$ cat config.mk
export PLATFORM = ihp-sg13g2
export DESIGN_NAME = memory_arbiter
export DESIGN_NICKNAME = d
export VERILOG_FILES = /design/src/rtl/memory_arbiter.sv
export SDC_FILE = /design/constraint.sdc
export NUM_CORES = 1
export LEC_CHECK = 0
export ABC_CLOCK_PERIOD_IN_PS = 1000
export BUFFER_PORTS_ARGS = -buffer_cell sg13g2_buf_2
export CORE_MARGIN = 20
export CORE_UTILIZATION = 41
export DETAILED_ROUTE_END_ITERATION = 6
export HOLD_SLACK_MARGIN = 0.12
export PLACE_DENSITY = 0.81
export SETUP_SLACK_MARGIN = 0.15
export SYNTH_ARGS = -nofsm -noshare
export SYNTH_HDL_FRONTEND = slang
export SYNTH_SLANG_ARGS = --single-unit
export TNS_END_PERCENT = 100
$ cat constraint.sdc
create_clock -name CLK -period 1 [get_ports CLK]
set_input_delay 0 -clock CLK [delete_from_list [all_inputs] [get_ports CLK]]
set_output_delay 0 -clock CLK [all_outputs]
set_load 0.02 [all_outputs]
$ cat src/rtl/memory_arbiter.sv
// memory_arbiter
// Shares the single RAM port between instruction fetch (I) and data access (D).
// Only one transaction is granted at a time. Its address, store data and
// operation are latched when it is granted. D requests have priority, but I is
// forced through after MAX_DSTREAK consecutive D completions that happen while
// I is waiting. A transaction ends on ACCESS, on ERROR, or after TIMEOUT cycles
// in a grant state.
//
// Ports
//   CLK, nRST                  clock (rising edge), async active-low reset
//   iREN, iaddr                instruction read request and word address
//   iwait, iload               I stall and I read data
//   dREN, dWEN, daddr, dstore  data request (a write wins over a read), address, write data
//   dwait, dload               D stall and D read data
//   ramREN, ramWEN             RAM strobes, driven from the latched operation
//   ramaddr, ramstore          latched RAM address and write data
//   ramload, ramstate          RAM read data and status (00 FREE, 01 BUSY, 10 ACCESS, 11 ERROR)
//   bus_err                    one-cycle pulse on an ERROR or timeout completion
//
// state  | meaning
// IDLE   | no transaction; picks the next requester
// DGRANT | data transaction owns the RAM
// IGRANT | instruction fetch owns the RAM
module memory_arbiter #(
    parameter int MAX_DSTREAK = 4,
    parameter int TIMEOUT     = 64
) (
    input  logic        CLK,
    input  logic        nRST,
    input  logic        iREN,
    input  logic [31:0] iaddr,
    output logic        iwait,
    output logic [31:0] iload,
    input  logic        dREN,
    input  logic        dWEN,
    input  logic [31:0] daddr,
    input  logic [31:0] dstore,
    output logic        dwait,
    output logic [31:0] dload,
    output logic        ramREN,
    output logic        ramWEN,
    output logic [31:0] ramaddr,
    output logic [31:0] ramstore,
    input  logic [31:0] ramload,
    input  logic [1:0]  ramstate,
    output logic        bus_err
);

    localparam int TW = (TIMEOUT > 2) ? $clog2(TIMEOUT) : 1;
    localparam int SW = $clog2(MAX_DSTREAK + 1);

    typedef enum logic [1:0] {IDLE, DGRANT, IGRANT} state_t;

    state_t          state_q, state_d;
    logic [TW-1:0]   tcnt_q, tcnt_d;
    logic [SW-1:0]   streak_q, streak_d;
    logic [31:0]     addr_q, addr_d;
    logic [31:0]     store_q, store_d;
    logic            wr_q, wr_d;

    logic granted, ram_ok, ram_err, tmo, done, d_req, i_forced;

    assign d_req    = dREN | dWEN;
    assign granted  = (state_q != IDLE);
    assign ram_ok   = (ramstate == 2'b10);
    assign ram_err  = (ramstate == 2'b11);
    assign tmo      = (tcnt_q == TW'(TIMEOUT - 1)) && !ram_ok;
    assign done     = granted && (ram_ok || ram_err || tmo);
    assign i_forced = iREN && (streak_q == SW'(MAX_DSTREAK));

    always_ff @(posedge CLK or negedge nRST) begin
        if (!nRST) begin
            state_q  <= IDLE;
            tcnt_q   <= '0;
            streak_q <= '0;
            addr_q   <= '0;
            store_q  <= '0;
            wr_q     <= 1'b0;
        end else begin
            state_q  <= state_d;
            tcnt_q   <= tcnt_d;
            streak_q <= streak_d;
            addr_q   <= addr_d;
            store_q  <= store_d;
            wr_q     <= wr_d;
        end
    end

    always_comb begin
        state_d  = state_q;
        tcnt_d   = tcnt_q;
        streak_d = streak_q;
        addr_d   = addr_q;
        store_d  = store_q;
        wr_d     = wr_q;
        case (state_q)
            IDLE: begin
                if (d_req && !i_forced) begin
                    state_d = DGRANT;
                    addr_d  = daddr;
                    store_d = dstore;
                    wr_d    = dWEN;
                end else if (iREN) begin
                    state_d  = IGRANT;
                    addr_d   = iaddr;
                    store_d  = '0;
                    wr_d     = 1'b0;
                    streak_d = '0;
                end
            end
            DGRANT, IGRANT: begin
                if (done) begin
                    state_d = IDLE;
                    tcnt_d  = '0;
                    if (state_q == DGRANT) begin
                        // Count D wins only while I is actually waiting.
                        if (!iREN)
                            streak_d = '0;
                        else if (streak_q != SW'(MAX_DSTREAK))
                            streak_d = streak_q + SW'(1);
                    end
                end else begin
                    tcnt_d = tcnt_q + TW'(1);
                end
            end
            default: state_d = IDLE;
        endcase
    end

    assign ramREN   = granted && !wr_q;
    assign ramWEN   = granted && wr_q;
    assign ramaddr  = addr_q;
    assign ramstore = store_q;

    // Waits are combinational; gating with nRST keeps every output low while reset is held.
    assign iwait   = nRST && iREN  && !((state_q == IGRANT) && done);
    assign dwait   = nRST && d_req && !((state_q == DGRANT) && done);
    assign iload   = ((state_q == IGRANT) && done && ram_ok) ? ramload : '0;
    assign dload   = ((state_q == DGRANT) && done && ram_ok) ? ramload : '0;
    assign bus_err = done && !ram_ok;

endmodule

==> results.tsv <==
metric	value	unit
GR Util Metal4	2.25	%
main combinational cell family by area after synthesis	multiplexers	
Vias	5526	
Fin. Hold Viols	0	
XOR/XNOR share of the synthesized area	0.208	%
average cell area after synthesis	18.8	µm²
post-DR vias/cell	6.38	
total CTS buffers	17	
Compound-Gate Fraction of Synth Area	8.47	%
fin crit share	132	%
GRT overflow	0	
skew final	0.00746	ns
crit-path max FO	4	
Seq/Total Area, Yosys	53.4	%
Yosys warnings	1	
switching part of the total power	31.7	%
setup_tns	-27.69	ns
Post-Synthesis Cells	370	
Filler cells	377	
placed insts	688	
global-route wire length before repair	43700	µm
startpoint types	register	
Ports	268	
Switch Pwr	5080	µW
grt peak-use layer	Metal2	
sequence of cells on the critical path	or2_1 > buf_1 > buf_1 > buf_1 > buf_1 > or2_2 > a22oi_1 > nor3_2 > a22oi_1	
CP endpoint kind	register	
area of the multi-input gates	2880	µm²
final WL	35600	µm
initial antenna violation count	0	
pre-CTS setup slack	-0.119	ns
CTS tree	built	
Die Span Y	170	µm
combinational cell fraction of total power	44.2	%
Final nets	991	
GR Util Metal3	19.2	%
vias in the first global route	5132	
Setup WS post-layout	-0.322	ns
failing checks	fanout limit, setup timing	
Worst-path clk slew	0.04	ns
top post-synthesis cells by count	dfrbpq_1, and2_1, mux2_1	
min cycle time layout	1.32	ns
routed wl Metal3	14000	µm
Max-slew headroom	88.7	%
area share of the largest cell type after synthesis	53.4	%
Core Rows	33	
CTS HTree Levels	4	
max-fanout violation count	1	
Least-Margin Pin Slew	0.283	ns
wl on Metal2	17000	µm
power density over cell area	1130	nW/µm²
reg2reg path depth	9	
Hold Path Depth	5	
status	finished with violations	
core area	16200	µm²
CTS root buffer	buf_4	
wire per inst	41.1	µm
Crit path required time	1.19	ns
largest net degree at the start of global routing	17	
area leader, netlist	dfrbpq_1	
max incr delay on CP	0.19	ns
placer's final routability congestion estimate	0.628	
Global Route Usage Sum	14.1	%
IO Port Bufs	267	
Die Wd	170	µm
post-route non-filler standard cell count	866	
WS Path Type	reg2reg	
Netlist cell types	28	
f_max	756	MHz
Clock power frac	14.2	%
drt drc	0	
flop and latch count out of synthesis	76	
slowest CP cell	dfrbpq_2	
tapcell count	0	
Metal4 Routed Length	4670	µm
VDD IR-drop max	10500	µV
diode count	0	
most frequent CP cell	buf_1	
DIE AREA	29000	µm²
clock buffer depth	2	
FF/Latch Area	3730	µm²
Slew Viols, Final	0	
Seq pwr share	41.6	%
Clock Latency Late Sink	0.34	ns
internal power	10900	µW
cell with the most instances after synthesis	dfrbpq_1	
Starting DRT DRC Count	582	
Layout area overhead	104	%
RSZ-0062 raised after global routing	true	
Pleak	0.357	µW
Primary FF master, synth	dfrbpq_1	
total of max-cap violations	0	
Metal2 Usage GRT	37.4	%
HPWL after DPL	17700	µm
post-synthesis simple-gate area fraction	14.7	%
CTS Sinks	76	
drt first pass iters	5	
post-synthesis mux area share	16.7	%
initial core utilization	42.9	%
Worst EP arrival	1.52	ns
ranking of synthesized cells by area	dfrbpq_1, mux2_1, and2_1, a22oi_1, inv_1	
layout cell share with drive strength beyond 1	45.0	%
synthesized cell area	6970	µm²
final setup violating endpoints	142	
hold crit path type	in2reg	
antenna viol nets, final	0	
syn_nets	505	
[cells in the final DEF, fill, tap and decap left out, types with 17 or more instances in the layout]
cell type      Yosys  routed
a22oi_1           34      34
inv_1             36      40
dfrbpq_1          76      72
buf_1              6      66
o21ai_1           17      17
and2_2             1      20
dlygate4sd3_1      0     102
buf_8              3     111
and2_1            65      46
mux2_1            64      64
buf_2              8     219
[repair_timing]
item                                    CTS  global route
hold buffers                            102             0
endpoints found under the setup margin  143           145
gates resized for setup                 107            76
setup buffers                            30            17
endpoints found under the hold margin    82             0
pin swaps                                88            24
[sequential cells by signal, summed over array words and instances, names as in the netlist]
signal	cells
ramstore	32
tcnt_q	6
wr_q	1
state_q	2
streak_q	3
ramaddr	32
[power by group through the flow]
stage / Sequential, µW / Clock, µW / Combinational (µW)
after detailed placement: 6510 / 0 / 4890
after CTS: 6510 / 2150 / 5910
after floorplan: 7130 / 0 / 2160
final: 6670 / 2280 / 7080
after global routing: 6740 / 2390 / 7380
after global placement: 6490 / 0 / 4750
[logic make-up after synthesis]
logic type	Yosys count
AO/OA/AOI/OAI	58
XOR/XNOR	1
buffers and inverters	58
flip-flops	76
multiplexers	64
AND/OR/NAND/NOR	113
[worst max-delay path: cells and delay by family (launching register included)]
| kind | cells | cell delay, ns |
|---|---|---|
| AOI/OAI and AO/OA | 2 | 0.27 |
| buffers and inverters | 4 | 0.31 |
| DFF | 1 | 0.19 |
| and+or+nand+nor | 3 | 0.42 |
[worst paths after layout]
check / slack (ns) / start / to
setup / recovery: -0.32 / streak_q[0]$_DFFE_PN0P_ / streak_q[1]$_DFFE_PN0P_
hold / removal: 0.15 / dREN / state_q[1]$_DFFE_PN0P_
setup reg to reg: -0.32 / streak_q[0]$_DFFE_PN0P_ / streak_q[1]$_DFFE_PN0P_
hold reg to reg: 0.32 / ramaddr[8]$_DFFE_PN0P_ / ramaddr[8]$_DFFE_PN0P_
max in group asynchronous: 0.24 / nRST / ramstore[24]$_DFFE_PN0P_
min in group asynchronous: 0.33 / nRST / ramaddr[28]$_DFFE_PN0P_
[per-stage QoR]
stage	utilization, %	power (µW)	hold WS, ns	instance area (µm²)
6_report	87.4	16000	0.151	14200
4_1_cts	82.5	14600	0.0670	13400
3_3_place_gp	60.9	11200	0.176	9880
5_1_grt	87.4	16500	0.131	14200
3_5_place_dp	60.9	11400	0.180	9880
2_1_floorplan	-	9300	0.0885	7030
[layout make-up]
type	count	share of cell area, %
Clock buffer	25	3.17
Clock inverter	4	0.154
Inverter	36	1.38
Multi-Input combinational cell	236	20.3
Sequential cell	76	26.3
Timing Repair Buffer	489	48.7
[routing by layer]
| metal | part of all wire [%] | vias to the layer above |
|---|---|---|
| Metal1 | - | 2300 |
| Metal2 | 48 | 2713 |
| Metal3 | 39 | 513 |
| Metal4 | 13 | 0 |
| Metal5 | 0 | - |
No activity file was read; power rests on OpenSTA's default activity.
